**config.mk**
```make
export PLATFORM = ihp-sg13g2
export DESIGN_NAME = simon_game_ctrl
export DESIGN_NICKNAME = d
export VERILOG_FILES = /design/src/rtl/simon_game_ctrl.sv
export SDC_FILE = /design/constraint.sdc
export NUM_CORES = 1
export LEC_CHECK = 0
export BUFFER_PORTS_ARGS = -buffer_cell sg13g2_buf_4
export CAP_MARGIN = 5
export CORE_MARGIN = 35
export CORE_UTILIZATION = 63
export CTS_CLUSTER_DIAMETER = 30
export DETAILED_ROUTE_END_ITERATION = 12
export GPL_TIMING_DRIVEN = 1
export PLACE_DENSITY = 0.9
export SLEW_MARGIN = 20
export SYNTH_ARGS = -nofsm -noshare
export SYNTH_HDL_FRONTEND = slang
export SYNTH_SLANG_ARGS = --single-unit
```
**constraint.sdc**
```tcl
create_clock -name clk -period 3.8 [get_ports clk]
set_input_delay 1.14 -clock clk [delete_from_list [all_inputs] [get_ports clk]]
set_output_delay 1.14 -clock clk [all_outputs]
set_load 0.005 [all_outputs]
```
**src/rtl/simon_game_ctrl.sv**
```systemverilog
// Simon Says game sequencer: builds the colour sequence, drives display_state, checks player presses.
// Latency: every output is a flop; a qualifying input pulse shows its effect one clk after it is sampled.
// Backpressure: none; pulses arriving in a state that does not use them are dropped, not queued.
//
// Ports:
//   clk, rst_n        system clock, asynchronous active-low reset
//   start_btn         1-cycle pulse, starts a game from IDLE / GAME_OVER / GAME_WIN
//   btn_valid         1-cycle pulse, player colour press (btn_colour valid alongside)
//   complete_display  1-cycle pulse from display_state when the sequence has been shown
//   rst_display       synchronous reset to display_state, high only while idle
//   en_display        one-cycle start pulse to display_state on each DISPLAY entry
//   seq_out           16 x 2-bit colour sequence, colour i at seq_out[2*i +: 2]
//   round_ctr         current round N (N+1 colours shown); holds the score after the game ends
//   input_idx         index of the next colour the player must press
//   game_over         sticky loss flag, game_win sticky win flag
//   state_out         FSM state encoding for debug LEDs
module simon_game_ctrl #(
  parameter int unsigned TIMEOUT_CYCLES = 50_000_000,
  parameter int unsigned GAP_CYCLES     = 2_500_000,
  parameter int unsigned MAX_ROUND      = 15
) (
  input  logic        clk,
  input  logic        rst_n,
  input  logic        start_btn,
  input  logic        btn_valid,
  input  logic [1:0]  btn_colour,
  input  logic        complete_display,
  output logic        rst_display,
  output logic        en_display,
  output logic [31:0] seq_out,
  output logic [3:0]  round_ctr,
  output logic [3:0]  input_idx,
  output logic        game_over,
  output logic        game_win,
  output logic [2:0]  state_out
);

  localparam int TMR_W = (TIMEOUT_CYCLES > 1) ? $clog2(TIMEOUT_CYCLES) : 1;
  localparam int GAP_W = (GAP_CYCLES > 1) ? $clog2(GAP_CYCLES) : 1;

  localparam logic [TMR_W-1:0] TMR_LAST  = TMR_W'(TIMEOUT_CYCLES - 1);
  localparam logic [GAP_W-1:0] GAP_LAST  = GAP_W'(GAP_CYCLES - 1);
  localparam logic [3:0]       LAST_RND  = 4'(MAX_ROUND);

  localparam logic [31:0] LFSR_SEED = 32'hACE1_2468;
  localparam logic [31:0] LFSR_TAPS = 32'h8020_0003;

  typedef enum logic [2:0] {
    S_IDLE       = 3'd0,
    S_LOAD       = 3'd1,
    S_DISPLAY    = 3'd2,
    S_WAIT_INPUT = 3'd3,
    S_ROUND_DONE = 3'd4,
    S_GAP        = 3'd5,
    S_GAME_OVER  = 3'd6,
    S_GAME_WIN   = 3'd7
  } state_e;

  state_e           state_q, state_d;
  logic [31:0]      lfsr_q, lfsr_d;
  logic [31:0]      seq_out_q, seq_out_d;
  logic [3:0]       round_ctr_q, round_ctr_d;
  logic [3:0]       input_idx_q, input_idx_d;
  logic [TMR_W-1:0] timer_q, timer_d;
  logic [GAP_W-1:0] gap_cnt_q, gap_cnt_d;
  logic             game_over_q, game_over_d;
  logic             game_win_q, game_win_d;
  logic             en_display_q, en_display_d;
  logic             rst_display_q, rst_display_d;
  logic [1:0]       exp_colour;

  always_ff @(posedge clk or negedge rst_n) begin
    if (!rst_n) begin
      state_q       <= S_IDLE;
      lfsr_q        <= LFSR_SEED;
      seq_out_q     <= '0;
      round_ctr_q   <= '0;
      input_idx_q   <= '0;
      timer_q       <= '0;
      gap_cnt_q     <= '0;
      game_over_q   <= 1'b0;
      game_win_q    <= 1'b0;
      en_display_q  <= 1'b0;
      rst_display_q <= 1'b1;
    end else begin
      state_q       <= state_d;
      lfsr_q        <= lfsr_d;
      seq_out_q     <= seq_out_d;
      round_ctr_q   <= round_ctr_d;
      input_idx_q   <= input_idx_d;
      timer_q       <= timer_d;
      gap_cnt_q     <= gap_cnt_d;
      game_over_q   <= game_over_d;
      game_win_q    <= game_win_d;
      en_display_q  <= en_display_d;
      rst_display_q <= rst_display_d;
    end
  end

  always_comb begin
    state_d     = state_q;
    seq_out_d   = seq_out_q;
    round_ctr_d = round_ctr_q;
    input_idx_d = input_idx_q;
    timer_d     = '0;
    gap_cnt_d   = '0;
    game_over_d = game_over_q;
    game_win_d  = game_win_q;

    // Free-running Galois LFSR; the game seed is whatever value it holds when LOAD samples it.
    lfsr_d = {1'b0, lfsr_q[31:1]} ^ (lfsr_q[0] ? LFSR_TAPS : 32'h0);

    exp_colour = seq_out_q[{input_idx_q, 1'b0} +: 2];

    case (state_q)
      S_IDLE: begin
        if (start_btn) state_d = S_LOAD;
      end

      S_LOAD: begin
        seq_out_d   = lfsr_q;
        round_ctr_d = '0;
        input_idx_d = '0;
        game_over_d = 1'b0;
        game_win_d  = 1'b0;
        state_d     = S_DISPLAY;
      end

      S_DISPLAY: begin
        if (complete_display) begin
          input_idx_d = '0;
          state_d     = S_WAIT_INPUT;
        end
      end

      S_WAIT_INPUT: begin
        timer_d = timer_q + TMR_W'(1);
        // A press on the timeout cycle wins over the timeout.
        if (btn_valid) begin
          if (btn_colour != exp_colour) begin
            game_over_d = 1'b1;
            state_d     = S_GAME_OVER;
          end else if (input_idx_q == round_ctr_q) begin
            state_d = S_ROUND_DONE;
          end else begin
            input_idx_d = input_idx_q + 4'd1;
            timer_d     = '0;
          end
        end else if (timer_q == TMR_LAST) begin
          game_over_d = 1'b1;
          state_d     = S_GAME_OVER;
        end
      end

      S_ROUND_DONE: begin
        if (round_ctr_q == LAST_RND) begin
          game_win_d = 1'b1;
          state_d    = S_GAME_WIN;
        end else begin
          round_ctr_d = round_ctr_q + 4'd1;
          input_idx_d = '0;
          state_d     = S_GAP;
        end
      end

      S_GAP: begin
        gap_cnt_d = gap_cnt_q + GAP_W'(1);
        if (gap_cnt_q == GAP_LAST) state_d = S_DISPLAY;
      end

      S_GAME_OVER, S_GAME_WIN: begin
        if (start_btn) state_d = S_LOAD;
      end

      default: state_d = S_IDLE;
    endcase

    // Outputs are decoded from the next state so the flops line up with the state they belong to.
    en_display_d  = (state_d == S_DISPLAY) && (state_q != S_DISPLAY);
    rst_display_d = (state_d == S_IDLE);
  end

  assign rst_display = rst_display_q;
  assign en_display  = en_display_q;
  assign seq_out     = seq_out_q;
  assign round_ctr   = round_ctr_q;
  assign input_idx   = input_idx_q;
  assign game_over   = game_over_q;
  assign game_win    = game_win_q;
  assign state_out   = state_q;

endmodule

```
**ihp-sg13g2_excerpts/config.mk**
```make
# From ihp-sg13g2/config.mk (excerpt)
# A value set with ?= is a default, which the design's own settings replace.
export DONT_USE_CELLS += \
sg13g2_lgcp_1 \
sg13g2_sighold \
sg13g2_slgcp_1 \
sg13g2_dfrbp_2
export MIN_ROUTING_LAYER    ?= Metal2
export MAX_ROUTING_LAYER    ?= Metal5
```
**ihp-sg13g2_excerpts/tech.lef**
```lef
# From ihp-sg13g2/lef/sg13g2_tech.lef (excerpt)
LAYER Metal2
  TYPE ROUTING ;
  DIRECTION VERTICAL ;
  PITCH 0.48 ;
  WIDTH 0.20 ;
END Metal2
LAYER Metal3
  TYPE ROUTING ;
  DIRECTION HORIZONTAL ;
  PITCH 0.42 ;
  WIDTH 0.20 ;
END Metal3
LAYER Metal4
  TYPE ROUTING ;
  DIRECTION VERTICAL ;
  PITCH 0.48 ;
  WIDTH 0.20 ;
END Metal4
LAYER Metal5
  TYPE ROUTING ;
  DIRECTION HORIZONTAL ;
  PITCH 0.42 ;
  WIDTH 0.20 ;
END Metal5
# From ihp-sg13g2/lef/sg13g2_stdcell.lef (excerpt)
SITE CoreSite
  CLASS CORE ;
  SIZE 0.48 BY 3.78 ;
END CoreSite
```
**ihp-sg13g2_excerpts/setRC.tcl**
```tcl
# From ihp-sg13g2/setRC.tcl (excerpt)
# kohm/um and pF/um, for estimates until the routed wires are extracted.
set_layer_rc -layer Metal2 -resistance 2.53519E-03 -capacitance 1.69121E-04
set_layer_rc -layer Metal3 -resistance 1.54329E-03 -capacitance 1.82832E-04
set_layer_rc -layer Metal4 -resistance 6.31424E-04 -capacitance 1.66454E-04
set_layer_rc -layer Metal5 -resistance 6.84051E-04 -capacitance 8.57431E-05
set_wire_rc -signal -resistance 2.07259E-03 -capacitance 1.73072E-04
set_wire_rc -clock -resistance 2.48603E-03 -capacitance 1.44812E-04
```
**ihp-sg13g2_excerpts/cells.lib**
```liberty
/* Parts of the Liberty data used for synthesis and timing (excerpt, values as in the source).
   Cells: for some kinds of gate, the type with the most instances after synthesis (run 1). Some
   cells of the worst setup path after layout (run 1) are included. Some of that path's arcs have
   their delay table, with only the index points near the path's slews and loads. Where several
   tables fit an arc's edges, the slowest sets its delay; tables that set no delay on this path are
   left out. Everything else is left out. */
/* ihp-sg13g2/lib/sg13g2_stdcell_typ_1p20V_25C.lib */
library (sg13g2_stdcell_typ_1p20V_25C) {
  delay_model : table_lookup;
  capacitive_load_unit (1,pf);
  leakage_power_unit : "1pW";
  time_unit : "1ns";
  voltage_unit : "1V";
  nom_temperature : 25;
  nom_voltage : 1.2;
  operating_conditions (sg13g2_stdcell_typ_1p20V_25C) {
    process : 1;
    temperature : 25;
    voltage : 1.2;
  }
  lu_table_template (TIMING_DELAY_7x7ds1) {
    variable_1 : input_net_transition;
    variable_2 : total_output_net_capacitance;
  }
  cell (sg13g2_a221oi_1) {
    area : 14.5152;
    pin (Y) {
      direction : "output";
      function : "!((A1*A2)+(B1*B2)+C1)";
      max_capacitance : 0.3;
      timing () {
        related_pin : "A2";
        timing_sense : negative_unate;
        timing_type : combinational;
        when : "(A1 * B1 * !B2 * !C1)";
        cell_rise (TIMING_DELAY_7x7ds1) {
          index_1 ("0.0186, 0.0966");
          index_2 ("0.001, 0.0234");
          values ( \
            "0.118621, 0.318279", \
            "0.148888, 0.349803" \
          );
        }
      }
    }
    pin (A1) {
      direction : "input";
      capacitance : 0.00296655;
    }
    pin (A2) {
      direction : "input";
      capacitance : 0.00300247;
    }
    pin (B1) {
      direction : "input";
      capacitance : 0.00292453;
    }
    pin (B2) {
      direction : "input";
      capacitance : 0.00302059;
    }
    pin (C1) {
      direction : "input";
      capacitance : 0.0028559;
    }
  }
  cell (sg13g2_and2_1) {
    area : 9.072;
    pin (X) {
      direction : "output";
      function : "(A*B)";
      max_capacitance : 0.3;
      timing () {
        related_pin : "A";
        timing_sense : positive_unate;
        timing_type : combinational;
        cell_rise (TIMING_DELAY_7x7ds1) {
          index_1 ("0.3294, 0.6408");
          index_2 ("0.001, 0.0234");
          values ( \
            "0.149466, 0.222967", \
            "0.189275, 0.270038" \
          );
        }
      }
    }
    pin (A) {
      direction : "input";
      capacitance : 0.00254256;
    }
    pin (B) {
      direction : "input";
      capacitance : 0.00253612;
    }
  }
  cell (sg13g2_dfrbpq_1) {
    area : 48.9888;
    cell_leakage_power : 510.516;
    pin (Q) {
      direction : "output";
      function : "IQ";
      max_capacitance : 0.3;
      timing () {
        related_pin : "CLK";
        timing_sense : non_unate;
        timing_type : rising_edge;
        cell_rise (TIMING_DELAY_7x7ds1) {
          index_1 ("0.0186, 0.0966");
          index_2 ("0.0234, 0.039, 0.0648");
          values ( \
            "0.221556, 0.264872, 0.336742", \
            "0.259702, 0.303134, 0.374646" \
          );
        }
      }
    }
    pin (CLK) {
      direction : "input";
      capacitance : 0.00276968;
    }
    pin (D) {
      direction : "input";
      capacitance : 0.00141962;
    }
    pin (RESET_B) {
      direction : "input";
      capacitance : 0.00508666;
    }
    ff (IQ,IQN) {
      clear : "RESET_B'";
      clocked_on : "CLK";
      next_state : "D";
    }
  }
  cell (sg13g2_inv_1) {
    area : 5.4432;
    cell_leakage_power : 63.0032;
    pin (Y) {
      direction : "output";
      function : "!(A)";
      max_capacitance : 0.3;
    }
    pin (A) {
      direction : "input";
      capacitance : 0.00286745;
    }
  }
  cell (sg13g2_mux2_1) {
    area : 18.144;
    cell_leakage_power : 246.339;
    pin (X) {
      direction : "output";
      function : "(!S*A0)+(S*A1)";
      max_capacitance : 0.3;
    }
    pin (A0) {
      direction : "input";
      capacitance : 0.00278055;
    }
    pin (A1) {
      direction : "input";
      capacitance : 0.00288461;
    }
    pin (S) {
      direction : "input";
      capacitance : 0.00505031;
    }
  }
  cell (sg13g2_mux4_1) {
    area : 38.1024;
    pin (X) {
      direction : "output";
      function : "(A0*(!S0*!S1))+(A1*(S0*!S1))+(A2*(!S0*S1))+(A3*(S0*S1))";
      max_capacitance : 0.3;
      timing () {
        related_pin : "A3";
        timing_sense : positive_unate;
        timing_type : combinational;
        cell_fall (TIMING_DELAY_7x7ds1) {
          index_1 ("0.0186, 0.0966, 0.174");
          index_2 ("0.001, 0.0234");
          values ( \
            "0.171646, 0.252591", \
            "0.202228, 0.283032", \
            "0.227146, 0.308496" \
          );
        }
      }
    }
    pin (A0) {
      direction : "input";
      capacitance : 0.0027824;
    }
    pin (A1) {
      direction : "input";
      capacitance : 0.00275974;
    }
    pin (A2) {
      direction : "input";
      capacitance : 0.00278105;
    }
    pin (A3) {
      direction : "input";
      capacitance : 0.00284281;
    }
    pin (S0) {
      direction : "input";
      capacitance : 0.00824878;
    }
    pin (S1) {
      direction : "input";
      capacitance : 0.00501805;
    }
  }
  cell (sg13g2_nor2_1) {
    area : 7.2576;
    cell_leakage_power : 82.9235;
    pin (Y) {
      direction : "output";
      function : "!(A+B)";
      max_capacitance : 0.3;
    }
    pin (A) {
      direction : "input";
      capacitance : 0.00304068;
    }
    pin (B) {
      direction : "input";
      capacitance : 0.00291906;
    }
  }
  cell (sg13g2_xor2_1) {
    area : 14.5152;
    cell_leakage_power : 184.817;
    pin (X) {
      direction : "output";
      function : "(A^B)";
      max_capacitance : 0.3;
    }
    pin (A) {
      direction : "input";
      capacitance : 0.00574527;
    }
    pin (B) {
      direction : "input";
      capacitance : 0.00513561;
    }
  }
}
```
Word-level counts from Yosys, hierarchy flattened
Cells that the tools add are included.
{ "op_classes": {"add_sub_neg": 4, "multipliers": 0, "div": 0, "n_lt_le_gt_ge": 0, "eq_ne": 22, "n_shift": 1, "n_mux": 29, "bitwise": 1, "n_reduce_logical": 11} }
{ "ops": {"columns": ["cell", "count"], "rows": [
  ["26-bit two-way mux", 4],
  ["32-bit two-way mux", 1],
  ["32-bit by 6-bit indexed part select with 2-bit output", 1],
  ["31-bit by 32-bit XOR with 32-bit output", 1],
  ["26-bit by 1-bit adder with 26-bit output (second input constant)", 1],
  ["26-bit equality test (second input constant)", 1],
  ["4-bit two-way mux", 6],
  ["22-bit by 1-bit adder with 22-bit output (second input constant)", 1],
  ["22-bit equality test (second input constant)", 1],
  ["22-bit two-way mux", 1],
  ["3-bit two-way mux", 7],
  ["3-bit one-hot mux with 6 select lines", 1],
  ["4-bit one-hot mux with 4 select lines", 1],
  ["3-bit equality test (second input constant)", 4],
  ["2-bit inequality test (second input constant)", 6],
  ["3-bit by 2-bit equality test with 1-bit output (second input constant)", 3],
  ["4-bit by 1-bit adder with 4-bit output (second input constant)", 2],
  ["4-bit one-hot mux with 2 select lines", 1],
  ["3-bit zero test", 2],
  ["3-bit inequality test (second input constant)", 2],
  ["6-bit AND reduction", 1],
  ["4-bit equality test", 1],
  ["4-bit equality test (second input constant)", 1],
  ["1-bit two-way mux", 4],
  ["11 further kinds", 14]
]} }
{ "totals": {"regBits": 127, "latch_bits": 0, "mem_bits_rw": 0, "romBits": 0, "out_inout_bits": 47, "n_memories": 0} }

Logic depth before layout (Yosys ltp)
Gate-level depths: netlist (run 1).
{ "depth": {"word_depth": 7, "mapped_depth": 12, "ltp_nobuf": 7} }

Worst setup path after synthesis (run 1)
OpenSTA, ideal clock, no wires.
{ "synth_path": {"path_type": "input-to-reg", "startpoint": "input btn_valid", "endpoint": "register timer_q[12]", "setup_time_ns": 0.120, "t_arrival_ns": 2.168, "required_time_ns": 3.680, "setup_slack_ns": 1.512, "cell_stages": 10, "n_path_buf": 3, "cell_sequence": "nor2b_1 -> nand2b_1 -> mux2_1 -> a221oi_1 -> and2_1 -> buf_8 -> nand2b_2 -> buf_8 -> buf_16 -> nor2_2"} }
{ "synth_via": {"elab_chain_cells": 2} }
{ "synth_rtl": {"columns": ["element", "line", "source"], "rows": [
  ["start, declared", "25", "input logic btn_valid,"],
  ["26-bit two-way mux", "139", "if (btn_valid) begin"],
  ["26-bit two-way mux", "115", "case (state_q)"],
  ["net timer_d[12]", "64", "logic [TMR_W-1:0] timer_q, timer_d;"],
  ["end signal, assigned", "91", "timer_q <= timer_d;"],
  ["end, declared", "64", null]
]} }
The timed path passes the listed nets, and every way through them passes these cells.
A chain may end at the register's enable or synchronous reset.

Worst setup path after layout (run 1)
{ "layout_path": {"startpoint": "register input_idx_q[1] (netlist: input_idx[1])", "endpoint": "register timer_q[16]"} }
{ "layout_via": {"elab_chain_cells": 5, "word_cells_on_any_way": 7} }
{ "layout_rtl": {"columns": ["element", "line", "source"], "rows": [
  ["start, declared", "63", "logic [3:0] input_idx_q, input_idx_d;"],
  ["start signal, assigned", "90", "input_idx_q <= input_idx_d;"],
  ["32-bit by 6-bit indexed part select with 2-bit output or 4-bit equality test (tied branches)", "113, 143", null],
  ["2-bit inequality test or 26-bit two-way mux (tied branches)", "140, 143", null],
  ["26-bit two-way mux *", "140", "if (btn_colour != exp_colour) begin"],
  ["26-bit two-way mux *", "139", null],
  ["26-bit two-way mux *", "115", null],
  ["net timer_d[16]", "64", null]
]} }
Mark *: on every way through the listed nets, which the timed path passes. The rest lies on a longest branch.

Cells and area after synthesis (run 1), for the excerpt's cell types
{ "synth_cells_by_type": {"columns": ["cell", "count", "total_area_um2"], "rows": [
  ["dfrbpq_1", 127, 6221.6],
  ["nor2_1", 62, 450.0],
  ["mux2_1", 38, 689.5],
  ["inv_1", 36, 196.0],
  ["xor2_1", 29, 420.9],
  ["mux4_1", 4, 152.4],
  ["and2_1", 4, 36.3],
  ["a221oi_1", 3, 43.5],
  ["types not in the excerpt (23)", 210, 2315.0],
  ["total", 513, 10525.2]
]} }

Cell delays on the worst setup path of the routed design (run 1)
With extracted wires. A load is pins plus wire; the timer also models wire resistance, so a delay can differ from the table's value at that load.
{ "layout_launch": {"path_type": "reg-to-reg", "launch_clock_arrival_ns": 0.4127} }
{ "layout_path_arcs": {"columns": ["cell", "pins", "edge_in_out", "input_wire_delay_ns", "input_transition_ns", "fanout", "load_pF", "cell_delay_ns"], "rows": [
  ["dfrbpq_1", "CLK -> Q", "rise -> rise", 0.0000, 0.0337, 6, 0.0292, 0.2449],
  ["buf_1", "A -> X", "rise -> rise", 0.0002, 0.1240, 5, 0.0374, 0.1953],
  ["buf_1", "A -> X", "rise -> rise", 0.0004, 0.1580, 5, 0.0366, 0.2027],
  ["mux2_1", "S -> X", "rise -> fall", 0.0003, 0.1549, 1, 0.0045, 0.1982],
  ["mux4_1", "A3 -> X", "fall -> fall", 0.0000, 0.0396, 1, 0.0126, 0.2217],
  ["mux2_1", "S -> X", "fall -> fall", 0.0002, 0.0708, 1, 0.0037, 0.1366],
  ["a221oi_1", "A2 -> Y", "fall -> rise", 0.0000, 0.0370, 5, 0.0232, 0.3240],
  ["and2_1", "A -> X", "rise -> rise", 0.0003, 0.3435, 5, 0.0215, 0.2188],
  ["nand2b_2", "A_N -> Y", "rise -> rise", 0.0002, 0.1018, 7, 0.0391, 0.1663],
  ["buf_1", "A -> X", "rise -> rise", 0.0004, 0.0940, 8, 0.0552, 0.2364],
  ["nor2_2", "A -> Y", "rise -> fall", 0.0003, 0.2288, 1, 0.0054, 0.0825]
]} }
{ "layout_capture": {"t_arrival_ns": 2.6427, "required_time_ns": 4.0932, "setup_slack_ns": 1.4505} }

==> results.md, run 1 <==
Worst setup path:
- The required time at the endpoint of the critical path is 4.09 ns.
- The slowest stage of the critical path belongs to the cell a221oi_1.
- The end point of the critical path is timer_q[16].
- The critical path starts at input_idx[1].
- The reg-to-reg critical path startpoint is input_idx[1].
- Counting stages on the worst path, the most repeated cell is buf_1.
- The nature of the critical path endpoint is a register.
- The worst setup slack for register-to-register paths is 1.45 ns.
- The peak per-stage delay on the critical path is 0.32 ns.
- The critical path class is reg2reg.
- The cell type group with the largest total delay on the critical path is buffers and inverters.
- STA classifies the critical path startpoint as a register.
- Along the worst path, the maximum fanout reaches 8.
- The count of cells along the worst register-to-register path is 10.
- The count of buffer and inverter cells on the critical path is 3.
- The total number of cells along the worst setup path is 10.
- The critical path goes through buf_1 -> buf_1 -> mux2_1 -> mux4_1 -> mux2_1 -> a221oi_1 -> and2_1 -> nand2b_2 -> buf_1 -> nor2_2.
- The capturing point of the worst reg2reg path is timer_q[16].
- The arrival time reported for the critical path endpoint is roughly 2.6 ns.

GRT:
- The number of global-route vias before repair is ~4.3k.
- Global routing finished with a remaining overflow of 0.
- The overall track demand over capacity in global routing is 6.26%.
- The global-route wire length before repair is roughly 29000 um.
- The initial antenna violation count was 0.
- The maximum number of pins on one net before global-route repair is 17.

Clock network:
- Clock latency on the worst-skew pair, taken at its later pin, is 0.42 ns.
- The H-tree level count is 5.
- The TritonCTS buffer count is 49.
- In this run the post-CTS setup repair buffer count came out at 0.
- The largest buffer count on any clock path is 3.
- The number of hold buffers added after CTS was 0.
- The clock slew at the register clock pins of the worst setup and hold paths is around 0.030 ns.
- TritonCTS built the clock tree.
- CTS saw 127 sinks.
- The clock root buffer master is buf_4.
- The post-cts repair resize count is 0.

Detailed routing:
- The first detailed-routing pass took 4 iterations.
- After detailed routing, the number of remaining DRC violations is 0.
- The routed via count divided by cell count is 6.46.
- The first-iteration detailed-routing DRC count is 270.
- The number of routed nets with antenna violations is 0.
- The total wire length is between 15000 and 20000 um.
- Dividing the detail-routed wire length by the instance count gives 29.2 um.
- The total via count after detailed routing is ~4k.

Synth:
- The average instance area after synthesis is approximately 20 sq um.
- The portion of the post-synthesis area used by sequential elements is 59.1%.
- The count of different cell masters after synthesis is 31.
- For this run, the number of Yosys warnings is 1.
- The net count after synthesis is 520.
- Counting flops and latches in the post-synthesis netlist gives 127.
- The gate count of the mapped netlist is 513.
- The mapped cell area is 10500 sq um.

Placement:
- The count of buffers added on input and output ports is 53.
- The detailed placer's ending HPWL is 13700 um.
- The placer congestion estimate is 0.520.

Final layout:
- The library cell used most frequently in the layout, excluding fill and tap cells, is dfrbpq_1.
- The diode insertion count for antenna repair is 0.
- Counting the fill cells in the layout gives around 600.
- The library cells used most frequently in the layout, excluding fill and tap cells, are dfrbpq_1, buf_4, nor2_1.
- The count of nets after finishing is 639.
- Relative to the synthesized area, the layout overhead comes to 14.6%.
- Of the cells placed in the final design, the portion with a size suffix greater than 1 is 19.8%.

STA:
- The final count of pins violating max slew was 0.
- The setup total negative slack is 0 ns.
- The worst setup skew after layout is 0.0127 ns.
- For the finished layout, the period the worst path requires is 2.35 ns.
- The final cycle utilization of the critical path is 61.8%.
- Setup violations remaining at the end of the flow were counted as 0.
- The number of max-fanout violations in the final report is 1.
- Headroom to the max-slew limit came out at 84.0%.
- For the pin with the worst max-slew slack, the measured transition is 0.402 ns.
- The final hold slack is roughly 0.21 ns.
- The final hold violation count is 0.
- The maximum clock frequency is 426 MHz.
- Setup repair after global routing left no endpoint under its margin.

Hold path:
- In this run the worst hold path is classified as reg2reg.

Die:
- The count of standard-cell rows is 33.
- The core region area is ~16000 sq um.
- The overall die height is 199 um.
- The die span in x is 199 um.
- The die area is ~40000 sq um.
- The flow inserted 0 tap cells.
- The I/O pin count is 54.
- For this configuration, the core starts out at a cell density of 65.3%.

Flow run:
- Across the run, the number of max-cap violations was 0.

Power and ir drop:
- The ratio of total power to cell area is 333 nW/um^2.
- The design draws 0.00401 W.
- The worst-case IR drop observed on VDD is 0.00320 V.
- The leakage power of the design is 347 nW.

Outcome:
- The final reports fail on max-fanout violations.
- The run finished, with violations left.
==> worst min path at each step <==
stage	end	cells after the start	from
after CTS	lfsr_q[26]	0	lfsr_q[27]
after floorplan	lfsr_q[11]	0	lfsr_q[12]
after global placement	lfsr_q[24]	0	lfsr_q[25]
after global routing	lfsr_q[19]	0	lfsr_q[20]
after detailed placement	lfsr_q[5]	0	lfsr_q[6]
final	lfsr_q[26]	0	lfsr_q[27]
==> layout make-up <==
class                      instances  area (sq um)  share of cell area [%]
multi-input combinational        321          3700                    30.6
inverter                          36           196                    1.62
clock buffer                      49           856                    7.10
sequential                       127          6220                    51.6
clock inverter                     1          5.44                  0.0451
timing repair buffer              97          1090                    9.02
==> worst reg2reg max path, stage by stage (launching register included) <==
cell	delay (ns)
dfrbpq_1	0.24
buf_1	0.20
buf_1	0.20
mux2_1	0.20
mux4_1	0.22
mux2_1	0.14
a221oi_1	0.32
and2_1	0.22
nand2b_2	0.17
buf_1	0.24
nor2_2	0.08
==> registers in the layout (all words and copies together) (netlist names), 3 cells and up <==
| signal | count |
|---|---|
| round_ctr | 4 |
| timer_q | 26 |
| lfsr_q | 32 |
| gap_cnt_q | 22 |
| seq_out | 32 |
| input_idx | 4 |
| state_out | 3 |
==> synthesized netlist by cell type <==
library cell / instances / area, sq um
dfrbpq_1: 127 / 6220
nor2_1: 62 / 450
mux2_1: 38 / 689
inv_1: 36 / 196
xor2_1: 29 / 421
xnor2_1: 23 / 334
a21oi_1: 21 / 191
nand2_1: 21 / 152
nor2_2: 20 / 218
buf_1: 19 / 138
nand3_1: 16 / 145
nand4_1: 16 / 174
o21ai_1: 15 / 136
and4_1: 9 / 131
nand2b_1: 7 / 63.5
nor3_1: 6 / 54.4
nor4_1: 6 / 65.3
or2_1: 5 / 45.4
a22oi_1: 4 / 43.4
and2_1: 4 / 36.3
buf_8: 4 / 94.3
mux4_1: 4 / 152
nand3b_1: 4 / 50.8
a221oi_1: 3 / 43.5
buf_16: 3 / 136
buf_4: 3 / 43.5
nor2b_1: 3 / 27.2
nor3_2: 2 / 32.7
and3_1: 1 / 12.7
nand2b_2: 1 / 14.5
or3_1: 1 / 12.7
==> layer usage <==
metal	wire length (um)	global-route usage, %	vias up	part of all wire, %
Metal2	9580	15.5	1895	52
Metal3	8060	9.86	121	44
Metal5	8	0	-	0.043
Metal4	796	0.255	2	4.3
Metal1	-	-	2057	-
==> metrics by stage <==
step / util (%) / cells / area, sq um / setup WS, ns
2_1_floorplan: - / 513 / 10500 / 1.51
5_1_grt: 74.9 / 631 / 12100 / 1.34
3_5_place_dp: 69.6 / 581 / 11200 / 1.16
4_1_cts: 74.9 / 631 / 12100 / 1.50
6_report: 74.9 / 631 / 12100 / 1.45
3_3_place_gp: 69.6 / 581 / 11200 / 1.23
==> cells by family after synthesis <==
| logic type | synth area share (%) |
|---|---|
| AO/OA/AOI/OAI | 3.93 |
| XOR/XNOR | 7.17 |
| buffers and inverters | 5.77 |
| flip-flops | 59.1 |
| multiplexers | 8.00 |
| AND/OR/NAND/NOR | 16.0 |
==> power breakdown <==
part | internal, W | total [W] | switching, W
Combinational | 0.000445 | 0.000810 | 0.000366
Sequential | 0.00208 | 0.00222 | 0.000142
Clock | 0.000624 | 0.000985 | 0.000361
Total | 0.00314 | 0.00401 | 0.000868
No activity file was read; power rests on OpenSTA's default activity.
==> inputs of run 2 (changes only) <==
--- a/config.mk
+++ b/config.mk
@@ -8,11 +8,11 @@
 export BUFFER_PORTS_ARGS = -buffer_cell sg13g2_buf_4
 export CAP_MARGIN = 5
 export CORE_MARGIN = 35
-export CORE_UTILIZATION = 63
+export CORE_UTILIZATION = 59
 export CTS_CLUSTER_DIAMETER = 30
 export DETAILED_ROUTE_END_ITERATION = 12
 export GPL_TIMING_DRIVEN = 1
-export PLACE_DENSITY = 0.9
+export PLACE_DENSITY = 0.85
 export SLEW_MARGIN = 20
 export SYNTH_ARGS = -nofsm -noshare
 export SYNTH_HDL_FRONTEND = slang
==> constraint.sdc (replaced) <==
create_clock -name clk -period 2.2 [get_ports clk]
set_input_delay 0.66 -clock clk [delete_from_list [all_inputs] [get_ports clk]]
set_output_delay 0.66 -clock clk [all_outputs]
set_load 0.005 [all_outputs]
==> results.md, run 2 (synthesized netlist as in run 1, its figures left out) <==
Outcome:
- The flow ran to the end, but the final reports show violations.
- The final reports fail on max-fanout violations.

Worst setup path:
- The kind of launch point of the worst setup path is a register.
- The worst setup path is of the reg2reg kind.
- Together, buffers and inverters on the worst path number 2.
- In this run the worst path has a maximum fanout of 8.
- Broken down by cell family, the worst path's largest delay share belongs to multiplexers.
- STA classifies the critical path endpoint as a register.
- Data on the critical path is required at its endpoint by 2.50 ns.
- The critical path goes through buf_8 -> mux2_1 -> mux4_1 -> mux2_1 -> a221oi_1 -> and2_1 -> nand2b_2 -> buf_1 -> nor2_1.
- In this design, the critical path's most frequently occurring cell is mux2_1.
- The slowest stage of the critical path belongs to the cell dfrbpq_1.
- The arrival time reported for the critical path endpoint is 2.21 ns.
- On the worst path, the slowest cell contributes a delay of between 0.3 and 0.4 ns.

STA:
- The final hold violation count is 0.
- Setup violations remaining at the end of the flow were counted as 0.
- The clock period minus final worst setup slack is 1.92 ns.
- The worst setup skew after layout is 0.0122 ns.
- The setup total negative slack is 0 ns.
- The measured slew at the worst slew-check pin is around 0.4 ns.
- Of the available clock period, the critical path in the final layout requires 87.1%.
- Setup repair after global routing left no endpoint under its margin.
- The final count of pins violating max slew is 0.
- On the final layout, the worst hold slack is 0.207 ns.
- The number of max-fanout violations in the final report is 1.
- Static timing analysis puts the maximum clock frequency at 522 MHz.
- The worst slew slack as a fraction of its limit is 84.4%.

Power and ir drop:
- The analysis attributes to cell leakage a power of 408 nW.
- Of the total power, registers draw 55.0%.
- The total internal power is 0.00544 W.
- Across the VDD grid, the largest voltage drop is 0.0174 V.
- The power dissipated by switching net loads is 0.00155 W.
- The ratio of total power to cell area is 577 nW/um^2.
- The logic gate share of total power is 19.9%.
- In this run switching power makes up 22.2% of total power.
- The proportion of power drawn by the clock network is approximately a quarter.
- The design draws 0.00698 W.

Detailed routing:
- The total iterations of the first detailed-routing run is 4.
- After detailed routing, the average wire length per cell comes to just under 30 um.
- The routed length on Metal2 is 9810 um.
- The routed design uses 578 um of Metal4 wire.
- The routed via count divided by cell count is about 6.4.
- The total via count after detailed routing is 4066.
- The number of routed nets with antenna violations is 0.
- After the first detailed-routing iteration, the DRC count stood at around 260.
- The routed design uses 8320 um of Metal3 wire.
- For this run, design rule violations remaining after detail routing come to 0.
- The total wire length is 18700 um.

GRT:
- After global routing the overflow that remains totals 0.
- The global-route wire length before repair is ~29000 um.
- Entering global routing, the biggest net connects 17 pins.
- The initial antenna violation count is 0.
- In the global route stage, overall resource usage came out at 5.95%.
- The number of global-route vias before repair is 4165.

Final layout:
- At the end of the flow, the number of nets in the layout was 642.
- In the layout the commonest cells are dfrbpq_1, buf_4, nor2_1.
- For this run, the number of standard cells in the final layout without fillers is approximately 630.
- Leaving out fill and tap cells, the most frequent cell in the layout is dfrbpq_1.
- The ratio of cells with drive above 1 in the final layout is about a fifth.
- The diode insertion count for antenna repair is 0.
- The layout overhead on the synthesized area is 15.0%.
- The number of fill cells in the layout is 695.

Clock network:
- After clock tree synthesis, the clock-pin slew on the worst setup and hold paths is 0.04 ns.
- The count of buffers added by post-CTS timing repair for setup is 0.
- The clock tree synthesis step divided the H-tree into 5 levels.
- The TritonCTS buffer count is 49.
- The clock sink count is about 130.
- TritonCTS built the clock tree.
- The latest clock arrival within the worst-skew pair is 0.43 ns.
- The number of hold buffers added after CTS is 0.
- The clock root buffer master is buf_4.
- The largest buffer count on any clock path is 3.
- The post-cts repair resize count is 0.

Placement:
- The total placed cells including tap cells is just under 600.
- The detailed placer's ending HPWL is 13600 um.
- At the end of routability-driven placement, the weighted congestion stood at ~0.53.
- Port buffering added 53 buffers.

Die:
- The overall die height is 204 um.
- Measured along the x axis, the die boundary spans 204 um.
- 54 I/O pins were placed.
- The floorplan has 34 rows.
- The floorplan step defined a die boundary enclosing 41400 sq um.
- After floorplanning, the core was sized to cover 17100 sq um.
- The tap cell instance count is 0.
- The initial standard-cell utilization of the core is 61.4%.

Hold path:
- The tightest min-delay check is of the reg2reg type.

Flow run:
- The number of violations of the max-capacitance limit is 0.
## run 2: cell types whose count changed in the layout (fill, tap and decap cells not counted), sizes merged
cell / change
buf: +3
## run 2: per-stage QoR
| stage | setup WS, ns | utilization (%) | area, sq um |
|---|---|---|---|
| 2_1_floorplan | 0.392 | - | 10500 |
| 3_3_place_gp | 0.262 | 65.6 | 11200 |
| 3_5_place_dp | 0.224 | 65.6 | 11200 |
| 4_1_cts | 0.295 | 70.6 | 12100 |
| 5_1_grt | 0.159 | 70.6 | 12100 |
| 6_report | 0.285 | 70.6 | 12100 |
## run 2: final timing paths
kind                               from          end  slack (ns)  cells past startpoint
setup / recovery           input_idx[1]  timer_q[25]        0.28                      9
hold / removal                lfsr_q[9]    lfsr_q[8]        0.21                      0
setup reg to reg           input_idx[1]  timer_q[25]        0.28                      9
hold reg to reg               lfsr_q[9]    lfsr_q[8]        0.21                      0
max in group asynchronous         rst_n  timer_q[11]        1.17                      3
min in group asynchronous         rst_n   lfsr_q[26]        0.45                      1
## run 2: cell type report
class / instances / area [sq um] / area share (%)
flip-flops and latches: 127 / 6220 / 51.4
clock inverters: 1 / 5.44 / 0.0450
inverters: 36 / 196 / 1.62
repair buffers: 100 / 1130 / 9.32
clock buffers: 49 / 856 / 7.08
multi-input cells: 321 / 3700 / 30.5
## run 2: power groups by stage
stage          sequential [W]  clock (W)  combinational (W)
2_1_floorplan         0.00375          0           0.000909
3_5_place_dp          0.00387          0            0.00140
5_1_grt               0.00387    0.00188            0.00152
6_report              0.00384    0.00175            0.00139
3_3_place_gp          0.00386          0            0.00136
4_1_cts               0.00384    0.00177            0.00141
## run 2: routing by layer
metal | global-route usage, % | share of wire, %
Metal5 | 0 | 0
Metal4 | 0.0415 | 3.1
Metal3 | 9.65 | 44
Metal2 | 14.6 | 52
